--- src/rtl/instr_encoder_loader_if.sv ---
// Field-bundle handshake between a boot host (master) and the instruction encoder/loader (slave).
interface instr_encoder_loader_if;
  logic        in_valid;
  logic        in_ready;
  logic [1:0]  fmt;
  logic [5:0]  opcode;
  logic [4:0]  rs;
  logic [4:0]  rt;
  logic [4:0]  rd;
  logic [4:0]  shamt;
  logic [5:0]  funct;
  logic [15:0] imm;
  logic [25:0] target;
  logic        last;

  modport master (
    output in_valid, fmt, opcode, rs, rt, rd, shamt, funct, imm, target, last,
    input  in_ready
  );

  modport slave (
    input  in_valid, fmt, opcode, rs, rt, rd, shamt, funct, imm, target, last,
    output in_ready
  );
endinterface

--- src/rtl/instr_encoder_loader.sv ---
// Packs decoded R/I/J instruction fields into 32-bit words and writes them to
// consecutive instruction-memory addresses from a programmable base.
//
// state  | meaning
// IDLE   | waiting for start
// ACCEPT | in_ready high, waiting for a field bundle
// WRITE  | one-cycle memory write of the captured word (suppressed if illegal/full)
// DONE   | one-cycle done pulse; start here restarts directly
module instr_encoder_loader #(
  parameter int IMEM_DEPTH = 64,
  parameter int ADDR_W     = 6
) (
  input  logic                     clk,
  input  logic                     rst_n,
  input  logic                     start,
  input  logic [ADDR_W-1:0]        base_addr,
  instr_encoder_loader_if.slave    bus,
  output logic                     imem_we,
  output logic [ADDR_W-1:0]        imem_addr,
  output logic [31:0]              imem_wdata,
  output logic                     busy,
  output logic                     done,
  output logic                     err,
  output logic [ADDR_W:0]          count
);

  typedef enum logic [1:0] {S_IDLE, S_ACCEPT, S_WRITE, S_DONE} state_t;

  localparam logic [ADDR_W:0] DEPTH_P = (ADDR_W+1)'(IMEM_DEPTH);
  localparam logic [ADDR_W:0] ONE_P   = (ADDR_W+1)'(1);

  state_t          state, state_nxt;
  logic [ADDR_W:0] ptr;
  logic [ADDR_W:0] cnt;
  logic            err_q;
  logic [31:0]     word_q;
  logic            legal_q;
  logic            last_q;

  logic [31:0]     enc_word;
  logic            legal_c;
  logic            hs;
  logic            can_write;
  logic            ready_c;

  always_comb begin
    enc_word = 32'h0;
    legal_c  = 1'b0;
    case (bus.fmt)
      2'b00: begin
        enc_word = {bus.opcode, bus.rs, bus.rt, bus.rd, bus.shamt, bus.funct};
        legal_c  = (bus.opcode == 6'b000000);
      end
      2'b01: begin
        enc_word = {bus.opcode, bus.rs, bus.rt, bus.imm};
        legal_c  = (bus.opcode == 6'b001000) || (bus.opcode == 6'b100111) ||
                   (bus.opcode == 6'b100011) || (bus.opcode == 6'b101011);
      end
      2'b10: begin
        enc_word = {bus.opcode, bus.target};
        legal_c  = (bus.opcode == 6'b000010);
      end
      default: begin
        enc_word = 32'h0;
        legal_c  = 1'b0;
      end
    endcase
  end

  // Pointer is one bit wider than the address so a full memory never wraps.
  assign can_write = legal_q && (ptr < DEPTH_P);
  assign hs        = (state == S_ACCEPT) && bus.in_valid;

  always_comb begin
    state_nxt = state;
    ready_c   = 1'b0;
    imem_we   = 1'b0;
    busy      = 1'b0;
    done      = 1'b0;
    case (state)
      S_IDLE: begin
        if (start) state_nxt = S_ACCEPT;
      end
      S_ACCEPT: begin
        ready_c = 1'b1;
        busy    = 1'b1;
        if (bus.in_valid) state_nxt = S_WRITE;
      end
      S_WRITE: begin
        busy      = 1'b1;
        imem_we   = can_write;
        state_nxt = last_q ? S_DONE : S_ACCEPT;
      end
      S_DONE: begin
        done      = 1'b1;
        state_nxt = start ? S_ACCEPT : S_IDLE;
      end
      default: state_nxt = S_IDLE;
    endcase
  end

  always_ff @(posedge clk or negedge rst_n) begin
    if (!rst_n) state <= S_IDLE;
    else        state <= state_nxt;
  end

  always_ff @(posedge clk or negedge rst_n) begin
    if (!rst_n) begin
      ptr     <= '0;
      cnt     <= '0;
      err_q   <= 1'b0;
      word_q  <= 32'h0;
      legal_q <= 1'b0;
      last_q  <= 1'b0;
    end else begin
      if (((state == S_IDLE) || (state == S_DONE)) && start) begin
        ptr   <= {1'b0, base_addr};
        cnt   <= '0;
        err_q <= 1'b0;
      end
      if (hs) begin
        word_q  <= enc_word;
        legal_q <= legal_c;
        last_q  <= bus.last;
      end
      if (state == S_WRITE) begin
        if (can_write) begin
          ptr <= ptr + ONE_P;
          cnt <= cnt + ONE_P;
        end else begin
          err_q <= 1'b1;
        end
      end
    end
  end

  assign bus.in_ready = ready_c;
  assign imem_addr    = ptr[ADDR_W-1:0];
  assign imem_wdata   = word_q;
  assign err          = err_q;
  assign count        = cnt;

endmodule
--- src/flat_wrapper.sv ---
// flat-port wrapper written by rule: the top's interface ports become plain ports
module instr_encoder_loader_flat 
#(
  parameter int IMEM_DEPTH = 64,
  parameter int ADDR_W     = 6
)
  (clk, rst_n, start, base_addr, imem_we, imem_addr, imem_wdata, busy, done, err, count, bus_in_valid, bus_fmt, bus_opcode, bus_rs, bus_rt, bus_rd, bus_shamt, bus_funct, bus_imm, bus_target, bus_last, bus_in_ready);
  instr_encoder_loader_if bus_i ();
  input  logic clk;
  input  logic rst_n;
  input  logic start;
  input  logic [ADDR_W-1:0] base_addr;
  output logic imem_we;
  output logic [ADDR_W-1:0] imem_addr;
  output logic [31:0] imem_wdata;
  output logic busy;
  output logic done;
  output logic err;
  output logic [ADDR_W:0] count;
  input wire logic [$bits(bus_i.in_valid)-1:0] bus_in_valid;
  input wire logic [$bits(bus_i.fmt)-1:0] bus_fmt;
  input wire logic [$bits(bus_i.opcode)-1:0] bus_opcode;
  input wire logic [$bits(bus_i.rs)-1:0] bus_rs;
  input wire logic [$bits(bus_i.rt)-1:0] bus_rt;
  input wire logic [$bits(bus_i.rd)-1:0] bus_rd;
  input wire logic [$bits(bus_i.shamt)-1:0] bus_shamt;
  input wire logic [$bits(bus_i.funct)-1:0] bus_funct;
  input wire logic [$bits(bus_i.imm)-1:0] bus_imm;
  input wire logic [$bits(bus_i.target)-1:0] bus_target;
  input wire logic [$bits(bus_i.last)-1:0] bus_last;
  output wire logic [$bits(bus_i.in_ready)-1:0] bus_in_ready;
  assign bus_i.in_valid = bus_in_valid;
  assign bus_i.fmt = bus_fmt;
  assign bus_i.opcode = bus_opcode;
  assign bus_i.rs = bus_rs;
  assign bus_i.rt = bus_rt;
  assign bus_i.rd = bus_rd;
  assign bus_i.shamt = bus_shamt;
  assign bus_i.funct = bus_funct;
  assign bus_i.imm = bus_imm;
  assign bus_i.target = bus_target;
  assign bus_i.last = bus_last;
  assign bus_in_ready = bus_i.in_ready;
  instr_encoder_loader #(.IMEM_DEPTH(IMEM_DEPTH), .ADDR_W(ADDR_W)) u_core (.clk(clk), .rst_n(rst_n), .start(start), .base_addr(base_addr), .bus(bus_i), .imem_we(imem_we), .imem_addr(imem_addr), .imem_wdata(imem_wdata), .busy(busy), .done(done), .err(err), .count(count));
endmodule
--- config.mk ---
export PLATFORM = ihp-sg13g2
export DESIGN_NAME = instr_encoder_loader_flat
export DESIGN_NICKNAME = d
export VERILOG_FILES = /design/src/rtl/instr_encoder_loader_if.sv /design/src/rtl/instr_encoder_loader.sv /design/src/flat_wrapper.sv
export SDC_FILE = /design/constraint.sdc
export NUM_CORES = 1
export LEC_CHECK = 0
export BUFFER_PORTS_ARGS = -buffer_cell sg13g2_buf_2
export CAP_MARGIN = 20
export CELL_PAD_IN_SITES_DETAIL_PLACEMENT = 2
export CELL_PAD_IN_SITES_GLOBAL_PLACEMENT = 2
export CORE_ASPECT_RATIO = 1.2
export CORE_MARGIN = 22
export CORE_UTILIZATION = 30
export CTS_BUF_LIST = sg13g2_buf_2
export CTS_CLUSTER_DIAMETER = 60
export DETAILED_ROUTE_END_ITERATION = 6
export PLACE_DENSITY = 0.92
export SLEW_MARGIN = 0
export SYNTH_ARGS = -nofsm -noshare
export SYNTH_HDL_FRONTEND = slang
export SYNTH_SLANG_ARGS = --single-unit
export TNS_END_PERCENT = 100
--- constraint.sdc ---
create_clock -name clk -period 1.7 [get_ports clk]
set_input_delay 0.255 -clock clk [delete_from_list [all_inputs] [get_ports clk]]
set_output_delay 0.255 -clock clk [all_outputs]
set_load 0.005 [all_outputs]
# Yosys cells after proc, flatten, opt, wreduce, memory -nomap -nowiden
# Cells that the tools add are included.
classes:
  addsub: 2
  order_cmp: 1
  n_eq_ne: 12
  mux: 20
  n_reduce_logical: 12
op_table:
  columns: ["op", "count"]
  rows:
  - ["one-hot mux 32 bit (3 select lines)", 1]
  - ["two-way mux 7 bit", 6]
  - ["== test 6 bit (second input constant)", 3]
  - ["adder 7 x 1 -> 7 bit (second input constant)", 2]
  - ["two-way mux 1 bit", 8]
  - ["one-hot mux 2 bit (4 select lines)", 1]
  - ["< comparator 7 bit (second input constant)", 1]
  - ["== test 2 bit (second input constant)", 3]
  - ["== test 6 x 2 -> 1 bit (second input constant)", 1]
  - ["== test 6 x 4 -> 1 bit (second input constant)", 1]
  - ["zero test 6 bit", 1]
  - ["two-way mux 2 bit", 3]
  - ["== test 2 x 1 -> 1 bit (second input constant)", 2]
  - ["zero test 2 bit", 2]
  - ["logical OR 1 bit", 4]
  - ["!= test 2 bit (second input constant)", 2]
  - ["logical AND 1 bit", 3]
  - ["one-hot mux 1 bit (3 select lines)", 1]
  - ["AND reduction 2 bit", 1]
  - ["OR reduction 2 bit", 1]
word_totals:
  ff_bits: 51
  output_inout_bits: 50
  elab_cells: 54

# Depth between registers and ports, before layout
# Gate-level depths: netlist of run 1.
depth:
  word_depth: 6
  depth_mapped: 5
  mapped_depth_nobuf: 4

# Worst setup path before layout of run 1
# No wires, ideal clock.
synth_timing:
  path_kind: "reg2reg"
  start: "reg u_core.state[1]"
  end: "reg u_core.ptr[1]"
  setup_time_ns: 0.138
  arrival_time_ns: 0.818
  required_time_ns: 1.562
  path_slack_ns: 0.744
  stages_incl_launch_ff: 5
  synth_period_minus_slack_ns: 0.956
  path_cell_list: "dfrbpq_1 -> xnor2_1 -> a22oi_1 -> a21o_1 -> a221oi_1"
synth_via:
  elab_chain_cells: 6
  word_cells_on_any_way: 8
  classes_between: "2 x eq/ne; 3 x mux; 3 x reduce/logical"
synth_lines:
  columns: ["item", "line_no", "source"]
  rows:
  - ["start: declaration", "instr_encoder_loader.sv:32", "state_t state, state_nxt;"]
  - ["start signal: assignment", "instr_encoder_loader.sv:104", "else state <= state_nxt;"]
  - ["== test 2 bit / zero test 2 bit (equally long branches)", "instr_encoder_loader.sv:116", "if (((state == S_IDLE) || (state == S_DONE)) && start) begin"]
  - ["logical OR 1 bit", "instr_encoder_loader.sv:116", null]
  - ["logical AND 1 bit", "instr_encoder_loader.sv:116", null]
  - ["two-way mux 7 bit", "instr_encoder_loader.sv:116", null]
  - ["two-way mux 7 bit", "instr_encoder_loader.sv:127", "if (can_write) begin"]
  - ["two-way mux 7 bit *", "instr_encoder_loader.sv:126", "if (state == S_WRITE) begin"]
  - ["end signal: assignment", "instr_encoder_loader.sv:117", "ptr <= {1'b0, base_addr};"]
  - ["end signal: assignment", "instr_encoder_loader.sv:128", "ptr <= ptr + ONE_P;"]
  - ["end: declaration", "instr_encoder_loader.sv:33", "logic [ADDR_W:0] ptr;"]
# Every way passes the cells marked *; elsewhere a longest branch is shown, timed or not.
# A chain may end at the register's enable or synchronous reset.

# Worst setup path after layout of run 1
layout_timing:
  start: "reg u_core.state[1]"
  end: "out imem_we"
layout_via:
  elab_chain_cells: 2
layout_lines:
  columns: ["item", "line_no", "source"]
  rows:
  - ["== test 2 bit", "instr_encoder_loader.sv:80", "case (state)"]
  - ["two-way mux 1 bit", "instr_encoder_loader.sv:80", null]
  - ["end: declaration", "flat_wrapper.sv:13", "output logic imem_we;"]
# No other way between the ends.

==> results of run 1 <==
-- metal layers --
metal	GRT usage [%]	wire (µm)	vias to the layer above
Metal1	-	-	1350
Metal3	9.87	6070	17
Metal5	0	0	-
Metal2	18.0	8400	1218
Metal4	0	68	0
-- cell families after synthesis --
kind of cell,Yosys count
XOR/XNOR,3
AND/OR/NAND/NOR,91
flip-flops,51
buffers and inverters,38
AO/OA/AOI/OAI,79
multiplexers,20
-- synthesized netlist by cell type, types with 3 or more instances --
library cell	count
o21ai_1	39
a221oi_1	6
nor2b_1	3
nor3_1	4
nand2b_1	4
inv_1	18
nand2_1	48
buf_2	7
nand3_1	6
nor2_1	7
and2_1	4
dfrbpq_1	51
a22oi_1	29
mux2_1	19
a21o_1	3
buf_1	13
-- critical path, cell delays in order (launching register included) --
cell,delay (ns)
dfrbpq_1,0.26
nand2b_2,0.17
nor2_2,0.13
buf_1,0.19
buf_2,0.13
-- final cells by class --
cell class | count | share of cell area [%]
Clock inverter | 5 | 0.441
Inverter | 18 | 1.59
Sequential cell | 51 | 40.5
Clock buffer | 9 | 1.32
Timing Repair Buffer | 166 | 23.8
Multi-Input combinational cell | 193 | 32.3
-- where the power goes --
group	switching [µW]	internal [µW]
logic	660	591
clock network	269	115
registers	202	2290
-- worst min-delay path by stage --
stage,from,endpoint,slack [ns],cells past startpoint
6_report,bus_opcode[4],u_core.imem_wdata[30],0.15,3
2_1_floorplan,u_core.imem_wdata[26],u_core.imem_wdata[26],0.27,2
4_1_cts,rst_n,u_core.ptr[0],0.15,1
3_3_place_gp,u_core.imem_wdata[9],u_core.imem_wdata[9],0.27,2
3_5_place_dp,u_core.imem_wdata[18],u_core.imem_wdata[18],0.28,2
5_1_grt,base_addr[1],u_core.ptr[1],0.12,3
-- sequential cells by signal, indices dropped and copies added, names as in the netlist --
name               flops
u_core.err             1
u_core.last_q          1
u_core.imem_wdata     32
u_core.legal_q         1
u_core.state           2
u_core.count           7
u_core.ptr             7
-- through the flow --
step	total power, µW	hold WS (ns)	area, µm²	worst slack [ns]
finish	4130	0.153	6170	0.285
global route	4370	0.125	6170	0.183
floorplan	3080	0.270	4750	0.744
detailed placement	3820	0.278	6060	0.453
global placement	3730	0.271	6060	0.571
CTS	4180	0.147	6170	0.259
==> out/results.txt, run 1 <==
worst r2r src: u_core.state[0]
ys flop type: dfrbpq_1
commonest non-fill, non-tap cells in the layout: buf_2 (147), dfrbpq_1 (51), nand2_1 (48)
initial antenna violation count: 0
clock latency on the worst-skew pair: 0.27 ns
syn_nets: 369
Initial Util: 30.4%
outcome: completed
Final #Nets: 526
dpl cells: 428
share of cells above drive strength 1: 34.8%
worst-path maximum fanout: 8
Compound-Gate Fraction of Synth Area: 17.1%
worst vdd ir: 6330 µV
r2r setup slk: 0.48 ns
Sink Count: 51
Slew Limit Headroom: 86.8%
Die X: 159 µm
vias in the first global route: 2836
hold crit path type: in2reg
CTS Buffer Depth: 2
max-fanout violation count: 0
synth unique cells: 28
vias per cell: 5.85
post-synth top area cell: dfrbpq_1
startpoint types: flip-flop
Leak: 0.608 µW
Worst-Margin Slew: 0.330 ns
fin crit period: 1.42 ns
Max H-tree Level: 3
DR vias: 2585
CTS tree: built
most common cell after layout, fill and taps aside: buf_2
Final period util: 83.2%
Cell Pwr Density: 669 mW/mm²
Post-Syn Area: 0.00475 mm²
Register Area: 0.00250 mm²
Max Freq: 0.707 GHz
Slew Limit Fails: 0
Avg WL per Cell: 32.9 µm
top cell type's share of synthesized area: 52.6%
Setup crit end: imem_we
DR DRC count: 0
Area Growth Syn to Fin: 30.0%
GPL Wtd Cong: 0.580
Seq/Total Area, Yosys: 52.6%
Final setup viols: 0
largest net degree at the start of global routing: 9
Initial DRC Count: 141
Core Footprint: 0.0156 mm²
GRT Util Overall: 6.72%
Worst R2R Path Depth: 5
CP Data Required Time: 1.44 ns
full die area: 0.0289 mm²
n_diodes: 0
XOR/XNOR share of the synthesized area: 0.917%
# port buffers: 136
CTS root buf: buf_2
Clk pin slew, worst setup/hold paths: 0.08 ns
Hold Buf Count CTS: 0
Max-Cap Viols: 0
TNS Setup: 0 ns
Final HPWL DP: 12400 µm
clk_skew: 0.0134 ns
Layout Cells excl Fill: 442
average size of a mapped cell: 16.8 µm²
Synth Register Bits: 51
Die H: 182 µm
RSZ-0062 raised after global routing: false
Core Rows: 36
antenna-violating nets left: 0
I/O pin total: 137
post-CTS sizing: 0
tap cells: 0
CTS Buf Count: 9
Worst Setup SP: u_core.state[1]
wire length of the first global-routing pass: 21500 µm
GRT overflow: 0
total iterations of the first detailed-routing run: 4
cell count after synthesis: 282
area occupied by multi-input gates: 0.00199 mm²
largest family of logic cells by synthesized area: compound AO/OA/AOI/OAI gates
Yosys warning total: 1
Fill cells: 1090
critical path class: reg2out
Setup crit end kind: output pin
post-synthesis simple-gate area fraction: 16.3%
crit path DAT: 1.16 ns
post-synthesis mux area share: 7.68%
synth top area cells: dfrbpq_1 (53%), o21ai_1 (7.5%), nand2_1 (7.3%)
Final Util: 39.5%
Hold Vio Cnt, Final: 0
Worst R2R End: u_core.imem_wdata[0]
routed wire length: 14500 µm
setup bufs post-CTS: 0
No activity file was read; power rests on OpenSTA's default activity.
==> run 2, diff against run 1 <==
clock period = 1.4 ns   (was 1.7 ns; I/O delays follow)
==> out/results.txt, run 2 (same netlist as run 1, synthesis figures left out) <==
outcome: completed
worst-path cell chain: nand2b_2 > nor2_2 > buf_2 > buf_2
Register Area: 0.00250 mm²
Cell Pwr Density: 811 mW/mm²
Die X: 159 µm
wire length of the first global-routing pass: 21800 µm
GRT overflow: 0
Clk pin slew, worst setup/hold paths: 0.09 ns
Worst-Margin Slew: 0.329 ns
Most common cell on crit path: buf_2
slowest library cell on the worst path: dfrbpq_1
antenna-violating nets left: 0
delay-heaviest family, CP: simple AND/OR/NAND/NOR gates
Core Footprint: 0.0156 mm²
most common cell after layout, fill and taps aside: buf_2
WHS Path Cells: 2
total iterations of the first detailed-routing run: 4
Core Rows: 36
CTS Buffer Depth: 2
share of cells above drive strength 1: 34.3%
Hold Buf Count CTS: 0
CP Data Required Time: 1.19 ns
Max H-tree Level: 3
critical path class: reg2out
hold crit path type: in2reg
crit-path max cell delay: 0.21 ns
Worst R2R Path Depth: 4
Final HPWL DP: 12700 µm
Fill cells: 1102
Initial DRC Count: 112
full die area: 0.0289 mm²
worst vdd ir: 4980 µV
Avg WL per Cell: 33.3 µm
Final period util: 90.9%
Final #Nets: 533
hold path start: bus_in_valid
DR DRC count: 0
tap cells: 0
clk_skew: 0.00962 ns
Leak: 0.602 µW
CTS tree: built
max reg flops: 32
commonest non-fill, non-tap cells in the layout: buf_2 (146), dfrbpq_1 (51), nand2_1 (48)
startpoint types: flip-flop
Hold Vio Cnt, Final: 0
n_diodes: 0
CTS Buf Count: 9
max-fanout violation count: 0
Sink Count: 51
# port buffers: 136
Max-Cap Viols: 0
Worst R2R End: u_core.ptr[2]
r2r setup slk: 0.15 ns
Max Freq: 0.786 GHz
Initial Util: 30.4%
vias per cell: 5.86
clock latency on the worst-skew pair: 0.26 ns
Buf/Inv on CP: 2
Setup crit end kind: output pin
Slew Limit Headroom: 86.9%
worst-path maximum fanout: 8
vias in the first global route: 2896
Layout Cells excl Fill: 449
Slew Limit Fails: 0
initial antenna violation count: 0
GRT Util Overall: 6.82%
worst r2r src: u_core.state[1]
area occupied by multi-input gates: 0.00199 mm²
Area Growth Syn to Fin: 31.0%
largest net degree at the start of global routing: 9
DR vias: 2631
RSZ-0062 raised after global routing: false
I/O pin total: 137
Hold EP: u_core.state[0]
Die H: 182 µm
crit path DAT: 1.06 ns
Worst Setup SP: u_core.ptr[6]
CTS root buf: buf_2
fin crit period: 1.27 ns
dpl cells: 432
Final setup viols: 0
TNS Setup: 0 ns
GPL Wtd Cong: 0.588
routed wire length: 15000 µm
-- run 2: cell count changes in the layout (fill, tap and decap cells not counted) --
cell / previous run / this run
buf_8: 1 / 0
buf_2: 147 / 146
buf_4: 0 / 2
buf_1: 27 / 34
-- run 2: worst max path at each step --
| stage | cells past startpoint | slack, ns | endpoint |
|---|---|---|---|
| 2_1_floorplan | 4 | 0.44 | u_core.ptr[1] |
| 3_3_place_gp | 5 | 0.34 | u_core.imem_wdata[3] |
| 3_5_place_dp | 4 | 0.21 | u_core.ptr[2] |
| 4_1_cts | 4 | 0.02 | imem_we |
| 5_1_grt | 4 | 0.03 | imem_we |
| 6_report | 4 | 0.13 | imem_we |
-- run 2: where the power goes --
part	internal, µW	total [µW]	switching (µW)
clock network	139	461	322
registers	2780	3020	245
logic	726	1560	832
-- run 2: repair_timing --
item                                    in CTS  in global routing
gates resized for setup                      0                  1
endpoints found under the setup margin       0                  1
hold endpoints to repair                     0                  0
setup buffers                                0                  3
-- run 2: metrics by stage --
| stage | power (µW) | utilization, % | hold slack [ns] | worst slack (ns) | area, µm² |
|---|---|---|---|---|---|
| detailed placement | 4650 | 39.0 | 0.276 | 0.206 | 6090 |
| floorplan | 3740 | - | 0.270 | 0.444 | 4750 |
| global placement | 4530 | 39.0 | 0.272 | 0.339 | 6090 |
| global route | 5340 | 39.8 | 0.0641 | 0.0346 | 6220 |
| finish | 5040 | 39.8 | 0.110 | 0.128 | 6220 |
| CTS | 5090 | 39.7 | 0.0927 | 0.0247 | 6190 |
-- run 2: layout make-up --
type	instances	share of cell area, %
clock buffers	9	1.31
clock inverters	5	0.438
inverters	18	1.58
multi-input cells	193	32.1
flip-flops and latches	51	40.2
repair buffers	173	24.4
-- run 2: worst register-to-register path, stage by stage (launching register included) --
cell and delay (ns):
dfrbpq_1 0.27, xnor2_1 0.27, a22oi_1 0.28, a21o_1 0.18
a221oi_1 0.12
-- run 2: per-layer routing --
metal / vias up / wire length [µm] / track usage [%]
Metal1: 1364 / - / -
Metal2: 1240 / 8760 / 18.4
Metal3: 27 / 6080 / 9.97
Metal4: 0 / 126 / 0
Metal5: - / 0 / 0
==> run 3, diff against run 2 <==
CELL_PAD_IN_SITES_DETAIL_PLACEMENT = default   (was 2)
CELL_PAD_IN_SITES_GLOBAL_PLACEMENT = default   (was 2)
PLACE_DENSITY = 0.64   (was 0.92)
==> out/results.txt, run 3 (same netlist as run 1, synthesis figures left out) <==
CTS Buffer Depth: 2
area occupied by multi-input gates: 0.00199 mm²
CTS tree: built
Sink Count: 51
fin crit period: 1.26 ns
GPL Wtd Cong: 0.605
final hold slack: 0.122 ns
Final WS setup: 0.144 ns
startpoint types: flip-flop
Worst Setup SP: u_core.state[0]
GRT Util Overall: 5.80%
Die H: 182 µm
# port buffers: 136
antenna-violating nets left: 0
Max Freq: 0.796 GHz
Leak: 0.609 µW
WL Metal3: 5840 µm
worst vdd ir: 13600 µV
Worst R2R Path Depth: 4
Max-Cap Viols: 0
I/O pin total: 137
DR DRC count: 0
Core Footprint: 0.0156 mm²
Layout Cells excl Fill: 452
Area Growth Syn to Fin: 32.3%
wire length of the first global-routing pass: 18400 µm
Final Util: 40.2%
Fill cells: 1024
total iterations of the first detailed-routing run: 4
critical path class: reg2out
Most common cell on crit path: buf_2
Final setup viols: 0
worst r2r src: u_core.state[1]
most common cell after layout, fill and taps aside: buf_2
hold crit path type: in2reg
Slew Limit Fails: 0
n_diodes: 0
crit path DAT: 1.05 ns
clock latency on the worst-skew pair: 0.27 ns
Final #Nets: 536
full die area: 0.0289 mm²
routed wire length: 12500 µm
Final HPWL DP: 10700 µm
commonest non-fill, non-tap cells in the layout: buf_2 (149), dfrbpq_1 (51), nand2_1 (48)
WHS Path Cells: 2
Setup Slack @ Placement: 0.305 ns
outcome: completed
TNS Setup: 0 ns
clk_skew: 0.00753 ns
Hold Vio Cnt, Final: 0
crit-path max cell delay: 0.23 ns
Cell Pwr Density: 796 mW/mm²
dpl cells: 438
worst-path cell chain: nand2b_2 > nor2_2 > buf_2 > buf_2
Metal4 WL post-DR: 44 µm
worst-path maximum fanout: 8
largest net degree at the start of global routing: 9
r2r setup slk: 0.28 ns
vias in the first global route: 2711
CTS Buf Count: 9
Initial DRC Count: 107
Max H-tree Level: 3
Setup crit end: imem_we
RSZ-0062 raised after global routing: false
Worst R2R End: u_core.ptr[4]
Register Area: 0.00250 mm²
max-fanout violation count: 0
tap cells: 0
Core Rows: 36
GRT overflow: 0
max reg flops: 32
Initial Util: 30.4%
slowest library cell on the worst path: dfrbpq_1
initial antenna violation count: 0
Slew Limit Headroom: 87.8%
Avg WL per Cell: 27.6 µm
share of cells above drive strength 1: 35.6%
CP Data Required Time: 1.19 ns
CTS root buf: buf_2
DR vias: 2503
Worst-Margin Slew: 0.307 ns
Clk pin slew, worst setup/hold paths: 0.07 ns
vias per cell: 5.54
Die X: 159 µm
Metal2 Wirelength: 6580 µm
Final period util: 89.7%
Setup crit end kind: output pin
==> run 3: stage by stage <==
step,area (µm²),power [µW]
floorplan,4750,3740
global placement,6170,4610
detailed placement,6170,4640
CTS,6280,5070
global route,6280,5310
finish,6280,5000
==> run 3: layout make-up <==
| class | count | area share, % |
|---|---|---|
| clock inverter | 5 | 0.433 |
| clock buffer | 9 | 1.30 |
| timing repair buffer | 176 | 25.2 |
| inverter | 18 | 1.56 |
| multi-input combinational | 193 | 31.7 |
| sequential | 51 | 39.8 |
==> run 3: worst min-delay path by stage <==
stage / from / to / slack [ns]
after detailed placement: u_core.imem_wdata[16] / u_core.imem_wdata[16] / 0.28
after floorplan: u_core.imem_wdata[26] / u_core.imem_wdata[26] / 0.27
after global routing: bus_last / u_core.last_q / 0.08
after CTS: bus_in_valid / u_core.state[0] / 0.10
final: bus_in_valid / u_core.state[0] / 0.12
after global placement: u_core.imem_wdata[8] / u_core.imem_wdata[8] / 0.27
==> run 3: worst max-delay path: cells and delay by family, from the launching register on <==
family,cells,cell delay [ns]
and+or+nand+nor,2,0.32
buffers and inverters,2,0.24
DFF,1,0.23
==> run 3: power breakdown <==
part | total, µW | internal [µW] | switching, µW
Clock | 446 | 139 | 307
Sequential | 3010 | 2780 | 232
Combinational | 1540 | 777 | 767
Total | 5000 | 3700 | 1310
==> run 3: timing repair <==
| action | CTS | global route |
|---|---|---|
| setup buffers | 0 | 0 |
| hold buffers | 0 | 0 |
| setup endpoints to repair | 0 | 1 |
| resized for setup | 0 | 1 |
==> run 3: routing by layer <==
layer / global-route usage (%) / vias up / part of all wire (%)
Metal1: - / 1368 / -
Metal2: 14.0 / 1117 / 53
Metal3: 9.74 / 18 / 47
Metal4: 0 / 0 / 0.35
Metal5: 0 / - / 0
